<file path="src/rtl/imem_loader_ctrl.sv">
// rtl/imem_loader_ctrl.sv - instruction memory port arbiter and byte-serial program loader
module imem_loader_ctrl #(
    parameter int IMEM_SIZE  = 128,
    parameter int LOAD_WORDS = 16
) (
    input  logic        CLK,
    input  logic        RST,
    input  logic        start,
    input  logic        abort,
    input  logic        byte_valid,
    input  logic [7:0]  byte_data,
    output logic        byte_ready,
    input  logic [31:0] cpu_pc,
    output logic [31:0] im_addr,
    output logic [31:0] im_wdata,
    output logic        im_we,
    output logic        cpu_stall,
    output logic        busy,
    output logic        done,
    output logic [7:0]  word_cnt
);

    // An out-of-range word count is clamped into [1, IMEM_SIZE] so a bad
    // parameterisation can never write past the end of the memory.
    localparam int WORDS_CLAMPED = (LOAD_WORDS < 1) ? 1 :
                                   ((LOAD_WORDS > IMEM_SIZE) ? IMEM_SIZE : LOAD_WORDS);
    localparam logic [7:0] LAST_COUNT = 8'(WORDS_CLAMPED);

    localparam logic [1:0] ST_IDLE  = 2'd0;
    localparam logic [1:0] ST_LOAD  = 2'd1;
    localparam logic [1:0] ST_WRITE = 2'd2;
    localparam logic [1:0] ST_DONE  = 2'd3;

    logic [1:0]  state;
    logic [1:0]  next_state;
    logic [1:0]  byte_cnt;
    logic [31:0] asm_word;
    logic [7:0]  word_cnt_inc;
    logic        byte_fire;
    logic [31:0] loader_addr;

    // A byte counts only while loading and not being aborted in the same cycle;
    // a byte presented alongside abort is dropped with the partial word.
    assign byte_fire    = (state == ST_LOAD) && byte_valid && !abort;
    assign word_cnt_inc = word_cnt + 8'd1;
    assign loader_addr  = {22'b0, word_cnt, 2'b00};

    // Next-state selection for the load sequence.
    always_comb begin
        next_state = state;
        case (state)
            ST_IDLE: begin
                // start wins over a coincident abort while idle
                if (start) begin
                    next_state = ST_LOAD;
                end
            end
            ST_LOAD: begin
                if (abort) begin
                    next_state = ST_IDLE;
                end else if (byte_valid && (byte_cnt == 2'd3)) begin
                    next_state = ST_WRITE;
                end
            end
            ST_WRITE: begin
                // abort is not looked at here; the write always completes
                if (word_cnt_inc == LAST_COUNT) begin
                    next_state = ST_DONE;
                end else begin
                    next_state = ST_LOAD;
                end
            end
            ST_DONE: begin
                next_state = ST_IDLE;
            end
            default: begin
                next_state = ST_IDLE;
            end
        endcase
    end

    // State register; reset forces IDLE at once so the CPU regains the port.
    always_ff @(posedge CLK or negedge RST) begin
        if (!RST) begin
            state <= ST_IDLE;
        end else begin
            state <= next_state;
        end
    end

    // Byte packing (first byte lands in the MSB) and word counting.
    always_ff @(posedge CLK or negedge RST) begin
        if (!RST) begin
            byte_cnt <= 2'd0;
            word_cnt <= 8'd0;
            asm_word <= 32'd0;
        end else begin
            if ((state == ST_IDLE) && start) begin
                byte_cnt <= 2'd0;
                word_cnt <= 8'd0;
                asm_word <= 32'd0;
            end else if (byte_fire) begin
                asm_word <= {asm_word[23:0], byte_data};
                byte_cnt <= byte_cnt + 2'd1;
            end else if (state == ST_WRITE) begin
                word_cnt <= word_cnt_inc;
            end
        end
    end

    // Port ownership and handshake outputs decoded from the current state.
    always_comb begin
        im_addr    = cpu_pc;
        im_wdata   = 32'd0;
        im_we      = 1'b0;
        byte_ready = 1'b0;
        cpu_stall  = 1'b0;
        busy       = 1'b0;
        done       = 1'b0;
        case (state)
            ST_LOAD: begin
                im_addr    = loader_addr;
                byte_ready = 1'b1;
                cpu_stall  = 1'b1;
                busy       = 1'b1;
            end
            ST_WRITE: begin
                im_addr   = loader_addr;
                im_wdata  = asm_word;
                im_we     = 1'b1;
                cpu_stall = 1'b1;
                busy      = 1'b1;
            end
            ST_DONE: begin
                im_addr   = loader_addr;
                cpu_stall = 1'b1;
                busy      = 1'b1;
                done      = 1'b1;
            end
            default: begin
                im_addr = cpu_pc;
            end
        endcase
    end

endmodule

</file>
<file path="config.mk">
export PLATFORM = ihp-sg13g2
export DESIGN_NAME = imem_loader_ctrl
export DESIGN_NICKNAME = d
export VERILOG_FILES = /design/src/rtl/imem_loader_ctrl.sv
export SDC_FILE = /design/constraint.sdc
export NUM_CORES = 1
export LEC_CHECK = 0
export BUFFER_PORTS_ARGS = -buffer_cell sg13g2_buf_2
export CAP_MARGIN = 5
export CORE_AREA = 18 18 117 120
export DETAILED_ROUTE_END_ITERATION = 8
export DIE_AREA = 0 0 135 138
export PLACE_DENSITY_LB_ADDON = 0.2
export SLEW_MARGIN = 20
export SYNTH_ARGS = -nofsm -noshare
export SYNTH_HDL_FRONTEND = slang
export SYNTH_SLANG_ARGS = --single-unit
</file>
<file path="constraint.sdc">
create_clock -name CLK -period 1.2 [get_ports CLK]
set_input_delay 0.06 -clock CLK [delete_from_list [all_inputs] [get_ports CLK]]
set_output_delay 0.06 -clock CLK [all_outputs]
set_load 0.01 [all_outputs]
</file>
==> run metrics, run 1 <==
outcome=complete, no violations; total CTS buffers=9; post-route clock period utilization=91.58%; Post-route DRC=0; Pre-antenna DRT Iters=4; min Tclk post-route=1.099 ns; synth unique cells=30; Critical Path AT=1.04 ns; Worst-Margin Slew=0.2196 ns; Root Buffer=buf_4; Clock Skew=0.001813 ns; Final Power=3.284 mW; initial antenna violation count=0; Ys Warns=1; worst r2r dst=asm_word[4]$_DFFE_PN0P_; core area=9671 um2; largest fanout on the critical path=8; num rows=26; worst skew pair latency=0.23 ns; Syn Area/Cell=16.81 um2; share of the yosys chip area belonging to registers=45.80%; vias in the first global route=2,356; most frequent cells after synthesis=58 x and2_1, 44 x dfrbpq_1, 39 x nand2_1; GPL Wtd Cong=0.4969; largest cells by area after synthesis=dfrbpq_1 46%, and2_1 11%, a21oi_2 9.3%, nand2_2 6.9%, nand2_1 6.0%; Die Height=138 um; post-route cell area=6145 um2; Pleak=261.9 nW; setup ws final=0.1011 ns; DIE AREA=18,630 um2; critical path required time=1.14 ns; detailed placer's ending HPWL=8652 um; Placed Area=5862 um2; Sw Ratio=19.62%; Reg2Reg Launch Point=state[0]$_DFFE_PN0P_; WL Metal4=76 um; largest area contributor in the netlist=dfrbpq_1; crit start category=flip-flop; worst hold path type=in2reg; Bufs on Longest Clock Path=2; R2R depth=5; Logic pwr share=17.0%; max-fanout violation count=0; I/O pin cnt=122; Synth top area share=45.80%; Most used DFF post-synth=dfrbpq_1; Worst Hold End=asm_word[0]$_DFFE_PN0P_; clock power share=18.6%; FILL cells=515; max-slew violation count=0; Netlist Area Pre-Place=4707 um2; kind of critical path=reg2out; post-route ant nets=0; Syn-to-layout area delta=30.57%; pre-CTS setup slack=0.1360 ns; final-report setup violation count=0; Metal3 wire len=4788 um; count leader, synth=and2_1; ANT cells=0; Port Buf Inserts=121; htree depth=3; Nets=479; Psw=0.6445 mW; Tot GR Track Use=7.562%; Peak VDD IR=0.004409 V; Worst Min Path Start=byte_data[0]; Pwr Density=534.4 nW/um2; MaxCap Viol Count=0; CTS tree=built; global-route wire length before repair=15,970 um; Internal Power=2.639 mW; post-synthesis register bit count=44; GRT Residual Overflow=0; Hold Path Depth=3; RSZ-0062 raised after global routing=false; largest net degree at the start of global routing=9; Initial DRC Count=98; share of cells above drive strength 1=48.85%; via count=2,276; Max Fclk=910.0 MHz; drt via density=5.220; placed cell count=416; sum of negative setup slack=0 ns; power share of the sequential group=64.4%; Routed Wire Length=10,500 um; Syn Inst Count=280; post-route insts no fill=436; FF-to-FF setup slack=0.14 ns; relative slew slack=91.24%; Mapped Nets=325; Sink Count=44; Metal2 Wirelength=5634 um; well tap count=0; Clock Pin Slew Worst Setup and Hold Paths=0.04 ns; DR WL/cell=24.08 um; critical path endpoint category=primary output; final hold vios=0; Post-CTS Setup Bufs=0; Die Wd=135 um; Starting Density=48.67%
[layer usage]
| metal | global-route usage [%] | share of wire, % |
|---|---|---|
| Metal2 | 18.88 | 54 |
| Metal3 | 12.03 | 46 |
| Metal4 | 0 | 0.72 |
| Metal5 | 0 | 0 |
[per-stage QoR]
stage	util (%)	hold WS (ns)
6_report	63.55	0.01210
5_1_grt	63.55	0.006868
4_1_cts	63.21	0.002287
3_5_place_dp	60.62	0.2265
3_3_place_gp	60.62	0.2242
2_1_floorplan	-	0.1559
[power by group through the flow]
| stage | clock (mW) | combinational [mW] | sequential (mW) |
|---|---|---|---|
| 3_3_place_gp | 0 | 0.529 | 2.14 |
| 3_5_place_dp | 0 | 0.540 | 2.14 |
| 2_1_floorplan | 0 | 0.322 | 2.13 |
| 5_1_grt | 0.674 | 0.607 | 2.12 |
| 4_1_cts | 0.625 | 0.554 | 2.11 |
| 6_report | 0.610 | 0.560 | 2.11 |
[cell usage in the layout (no fill, tap or decap), types with 2 or more instances in the layout]
master,count
inv_1,9
a21oi_2,30
xnor2_1,4
mux2_1,7
buf_8,9
and2_1,58
nand2_2,30
nand2_1,39
buf_4,9
dlygate4sd3_1,7
buf_1,19
xor2_1,2
buf_2,130
a21oi_1,6
o21ai_1,3
nand3_1,8
nor2_1,9
dfrbpq_1,44
[worst max path at each step]
stage	cells after the start	end	from
global placement	5	asm_word[11]$_DFFE_PN0P_	state[0]$_DFFE_PN0P_
detailed placement	5	asm_word[3]$_DFFE_PN0P_	state[0]$_DFFE_PN0P_
CTS	5	im_addr[17]	state[1]$_DFFE_PN0P_
finish	5	im_addr[17]	state[1]$_DFFE_PN0P_
global route	5	asm_word[3]$_DFFE_PN0P_	state[0]$_DFFE_PN0P_
floorplan	6	asm_word[10]$_DFFE_PN0P_	state[0]$_DFFE_PN0P_
[registers in the layout (all words and copies together), names as in the netlist]
signal and count:
state 2, byte_cnt 2, asm_word 32, word_cnt 8
[final cells by class]
cell class,instances,area (um2),share of cell area [%]
Clock buffer,9,130.6,2.126
Clock inverter,4,21.77,0.3543
Inverter,6,38.10,0.6200
Multi-Input combinational cell,208,2156,35.08
Sequential cell,44,2156,35.08
Timing Repair Buffer,165,1644,26.75
[worst max-delay path, cell delays in order (launching register included)]
cell      delay, ns
dfrbpq_1       0.22
nor2_2         0.13
buf_2          0.15
buf_2          0.13
and2_1         0.10
buf_2          0.08
[what timing repair did]
item	CTS	global route
hold endpoints to repair	6	1
endpoints found under the setup margin	0	34
resized for setup	0	6
hold buffers	6	1
[cell families (layout without fill, tap and decap cells)]
logic type	Yosys count	after routing	synth area share (%)
simple gates	155	155	29.88
flops	44	44	45.80
compound gates	40	40	11.26
buf+inv	28	184	8.520
mux	7	7	2.699
xor+xnor	6	6	1.850
Note: power is estimated with default switching activity, not from simulation.
==> inputs of run 2 (changes only) <==
Settings changed: BUFFER_PORTS_ARGS -buffer_cell sg13g2_buf_2 to default, CORE_AREA 18 18 117 120 to 18 18 112 115, DIE_AREA 0 0 135 138 to 0 0 130 133, DONT_BUFFER_PORTS from default to 1, PLACE_DENSITY from default to 0.77, PLACE_DENSITY_LB_ADDON 0.2 to default, TNS_END_PERCENT from default to 50.
==> run metrics, run 2 (synthesized netlist as in run 1, its figures left out) <==
Final Power=3.132 mW; Clock Pin Slew Worst Setup and Hold Paths=0.05 ns; R2R depth=6; Pre-antenna DRT Iters=4; via count=1,835; crit start category=flip-flop; Port Buf Inserts=0; GPL Wtd Cong=0.6001; min Tclk post-route=1.101 ns; relative slew slack=91.33%; htree depth=3; Sink Count=44; power share of the sequential group=67.4%; WL Metal4=32 um; Starting Density=53.21%; worst hold slack=0.01052 ns; worst skew pair latency=0.23 ns; Critical Path AT=1.04 ns; CTS tree=built; Die Wd=130 um; Worst-Margin Slew=0.2173 ns; worst hold path type=in2reg; Pleak=267.4 nW; Tot GR Track Use=7.384%; Initial DRC Count=101; post-route clock period utilization=91.71%; sum of negative setup slack=0 ns; outcome=finished with violations; critical path endpoint category=primary output; num rows=25; Bufs on Longest Clock Path=2; kind of critical path=reg2out; Internal Power=2.527 mW; global-route wire length before repair=14,180 um; Root Buffer=buf_4; Post-route DRC=0; max-slew violation count=0; violated checks=max-fanout violations; FILL cells=488; crit-path cells=nor2_2 > buf_2 > buf_4 > buf_2 > and2_1; share of cells above drive strength 1=29.52%; Placed Area=4641 um2; post-route ant nets=0; most used cell, CP=buf_2; largest fanout on the critical path=8; core area=8845 um2; Pwr Density=626.4 nW/um2; Metal3 wire len=4043 um; Clock Skew=0.005263 ns; detailed placer's ending HPWL=7445 um; DIE AREA=17,290 um2; commonest non-fill, non-tap cells in the layout=58 x and2_1, 44 x dfrbpq_1, 39 x nand2_1; Nets=358; Hold Path Depth=2; max FFs per register=32; RSZ-0062 raised after global routing=true; well tap count=0; largest net degree at the start of global routing=45; Most flops, register=asm_word; max layer used=Metal4; final-report setup violation count=0; critical path required time=1.14 ns; leading cell type in the layout, fill and taps excluded=and2_1; vias in the first global route=1,968; Metal2 Wirelength=5150 um; CP max stage cell=dfrbpq_1; ANT cells=0; Die Height=133 um; total CTS buffers=9; post-route cell area=5000 um2; MaxCap Viol Count=0; Peak VDD IR=0.007732 V; drt via density=5.825; clock power share=19.5%; Psw=0.6052 mW; Syn-to-layout area delta=6.245%; Sw Ratio=19.32%; DR WL/cell=29.29 um; I/O pin cnt=122; max-fanout violation count=1; final hold vios=0; Routed Wire Length=9226 um; initial antenna violation count=0; Max Fclk=908.6 MHz; GRT Residual Overflow=0; Logic pwr share=13.1%; max incr delay on CP=0.22 ns; Largest regs=asm_word (32), word_cnt (8)
## run 2: worst paths after layout
kind	to	start	slack, ns
max in group asynchronous	byte_cnt[0]$_DFFE_PN0P_	RST	1.11
max	im_addr[21]	state[1]$_DFFE_PN0P_	0.1
max reg2reg	asm_word[11]$_DFFE_PN0P_	state[0]$_DFFE_PN0P_	0.13
min reg2reg	asm_word[29]$_DFFE_PN0P_	asm_word[21]$_DFFE_PN0P_	0.30
min	state[0]$_DFFE_PN0P_	start	0.01
min in group asynchronous	asm_word[4]$_DFFE_PN0P_	RST	0.06
## run 2: timing repair
item,CTS,global route
pin swaps,0,0
setup buffers,1,0
setup endpoints to repair,21,22
resized for setup,3,5
hold buffers,8,1
hold endpoints to repair,52,44
## run 2: area by class of cell
class | count | area (um2) | area share, %
Multi-Input combinational cell | 208 | 2156 | 43.11
Inverter | 6 | 38.10 | 0.7620
Clock inverter | 4 | 21.77 | 0.4354
Timing Repair Buffer | 44 | 499.0 | 9.978
Sequential cell | 44 | 2156 | 43.11
Clock buffer | 9 | 130.6 | 2.612
## run 2: through the flow
stage / cells / utilization, % / setup slack [ns]
6_report: 315 / 56.53 / 0.09946
2_1_floorplan: 280 / - / 0.2882
4_1_cts: 314 / 55.82 / 0.01786
5_1_grt: 315 / 56.53 / -0.008872
3_5_place_dp: 292 / 52.47 / 0.1317
3_3_place_gp: 292 / 52.47 / 0.1658
## run 2: worst max-delay path: cells and delay by family, from the launching register on
| kind | cells | cell delay [ns] |
|---|---|---|
| and+or+nand+nor | 2 | 0.21 |
| DFF | 1 | 0.22 |
| buffers and inverters | 3 | 0.38 |
## run 2: power groups by stage
stage / Clock, mW / Sequential, mW / Combinational, mW
after floorplan: 0 / 2.13 / 0.322
after global placement: 0 / 2.14 / 0.354
after detailed placement: 0 / 2.14 / 0.362
after CTS: 0.620 / 2.11 / 0.382
after global routing: 0.673 / 2.12 / 0.448
final: 0.611 / 2.11 / 0.411
## run 2: routing by layer
metal	GRT usage [%]	up-vias
Metal1	-	998
Metal2	19.72	829
Metal3	11.06	8
Metal4	0	0
Metal5	0	-
==> inputs of run 3 (changes only) <==
Settings changed: HOLD_SLACK_MARGIN from default to 0.05.
==> run metrics, run 3 (synthesized netlist as in run 1, its figures left out) <==
CP max stage cell=dfrbpq_1; RSZ-0062 raised after global routing=true; Largest regs=asm_word (32), word_cnt (8); placed cell count=292; Peak VDD IR=0.007609 V; Clock Pin Slew Worst Setup and Hold Paths=0.05 ns; ANT cells=0; leading cell type in the layout, fill and taps excluded=and2_1; MaxCap Viol Count=0; Die Height=133 um; critical path required time=1.14 ns; I/O pin cnt=122; Sink Count=44; Clock Skew=0.006354 ns; CP bufs+invs=3; max-fanout violation count=1; R2R depth=5; GRT Residual Overflow=0; Syn-to-layout area delta=7.633%; Metal2 Wirelength=5146 um; DIE AREA=17,290 um2; Starting Density=53.21%; FILL cells=483; Pleak=265.0 nW; Nets=362; worst skew pair latency=0.23 ns; relative slew slack=91.27%; Post-route DRC=0; Routed Wire Length=9269 um; Worst-Margin Slew=0.2189 ns; max-slew violation count=0; min Tclk post-route=1.106 ns; post-route insts no fill=319; Hold Path Depth=3; Initial DRC Count=88; Port Buf Inserts=0; largest net degree at the start of global routing=45; post-route ant nets=0; worst r2r dst=asm_word[14]$_DFFE_PN0P_; critical path endpoint category=primary output; Metal3 wire len=4049 um; WL Metal4=73 um; Max Fclk=904.1 MHz; share of cells above drive strength 1=29.15%; via count=1,848; drt via density=5.793; Bufs on Longest Clock Path=2; Worst Min Path Start=byte_valid; Reg area=2156 um2; FF-to-FF setup slack=0.13 ns; kind of critical path=reg2out; post-route clock period utilization=92.18%; crit-path cells=nor2_2 > buf_2 > buf_4 > buf_2 > and2_1; max incr delay on CP=0.22 ns; global-route wire length before repair=14,260 um; num rows=25; Final Power=3.139 mW; Root Buffer=buf_4; Multi-input gate area=2156 um2; Critical Path AT=1.05 ns; most used cell, CP=buf_2; outcome=finished with violations; final-report setup violation count=0; well tap count=0; max layer used=Metal4; commonest non-fill, non-tap cells in the layout=58 x and2_1, 44 x dfrbpq_1, 39 x nand2_1; violated checks=max-fanout violations; Worst Hold End=state[0]$_DFFE_PN0P_; total CTS buffers=9; Most flops, register=asm_word; final hold vios=0; core area=8845 um2; largest fanout on the critical path=8; initial antenna violation count=0; GPL Wtd Cong=0.6001; htree depth=3; Pre-antenna DRT Iters=4; Tot GR Track Use=7.431%; DR WL/cell=29.06 um; crit start category=flip-flop; CTS tree=built; Die Wd=130 um; detailed placer's ending HPWL=7445 um; vias in the first global route=1,986; Reg2Reg Launch Point=state[0]$_DFFE_PN0P_; max FFs per register=32; Crit path max-delay family=buffers and inverters; worst hold path type=in2reg; Pwr Density=619.7 nW/um2
==> run 3: cell types whose count changed in the layout (fill, tap and decap cells not counted) <==
cell / delta
dlygate4sd3_1: +4
==> run 3: tightest hold or removal path, stage by stage <==
cell	delay [ns]
nand3_1	0.04
nand3_1	0.08
nand3_1	0.05
==> run 3: how the worst max path moves through the flow <==
stage / startpoint / end / slack, ns / cells after the start
2_1_floorplan: state[0]$_DFFE_PN0P_ / asm_word[10]$_DFFE_PN0P_ / 0.29 / 6
4_1_cts: state[1]$_DFFE_PN0P_ / im_wdata[15] / 0.02 / 5
3_5_place_dp: state[0]$_DFFE_PN0P_ / asm_word[14]$_DFFE_PN0P_ / 0.13 / 5
5_1_grt: state[1]$_DFFE_PN0P_ / im_addr[18] / -0.009 / 5
3_3_place_gp: state[0]$_DFFE_PN0P_ / asm_word[7]$_DFFE_PN0P_ / 0.17 / 5
6_report: state[1]$_DFFE_PN0P_ / im_addr[21] / 0.09 / 5
==> run 3: per-stage QoR <==
step / instance area [um2] / worst slack [ns] / TNS, ns / utilization [%] / hold slack [ns]
2_1_floorplan: 4707 / 0.2882 / 0 / - / 0.1559
3_3_place_gp: 4641 / 0.1658 / 0 / 52.47 / 0.1584
3_5_place_dp: 4641 / 0.1317 / 0 / 52.47 / 0.1615
4_1_cts: 4986 / 0.01786 / 0 / 56.37 / -0.05407
5_1_grt: 5066 / -0.008865 / -0.02261 / 57.27 / 0.08441
6_report: 5066 / 0.09389 / 0 / 57.27 / 0.06851
==> run 3: per-layer routing <==
| layer | up-vias | global-route usage (%) |
|---|---|---|
| Metal3 | 14 | 11.16 |
| Metal5 | - | 0 |
| Metal2 | 829 | 19.81 |
| Metal4 | 0 | 0 |
| Metal1 | 1005 | - |
==> run 3: area by class of cell <==
type	count	area share (%)
repair buffers	48	11.14
clock inverters	4	0.4298
flip-flops and latches	44	42.55
clock buffers	9	2.579
multi-input cells	208	42.55
inverters	6	0.7521
==> run 3: what timing repair did <==
action,in CTS,in global routing
endpoints found under the setup margin,21,22
hold buffers,11,2
gates cloned,0,0
endpoints found under the hold margin,54,44
setup buffers,1,0
resized for setup,3,5
==> run 3: power by group <==
group	switching, mW	internal [mW]
combinational	0.244	0.174
clock	0.325	0.286
sequential	0.0386	2.07
total	0.607	2.53
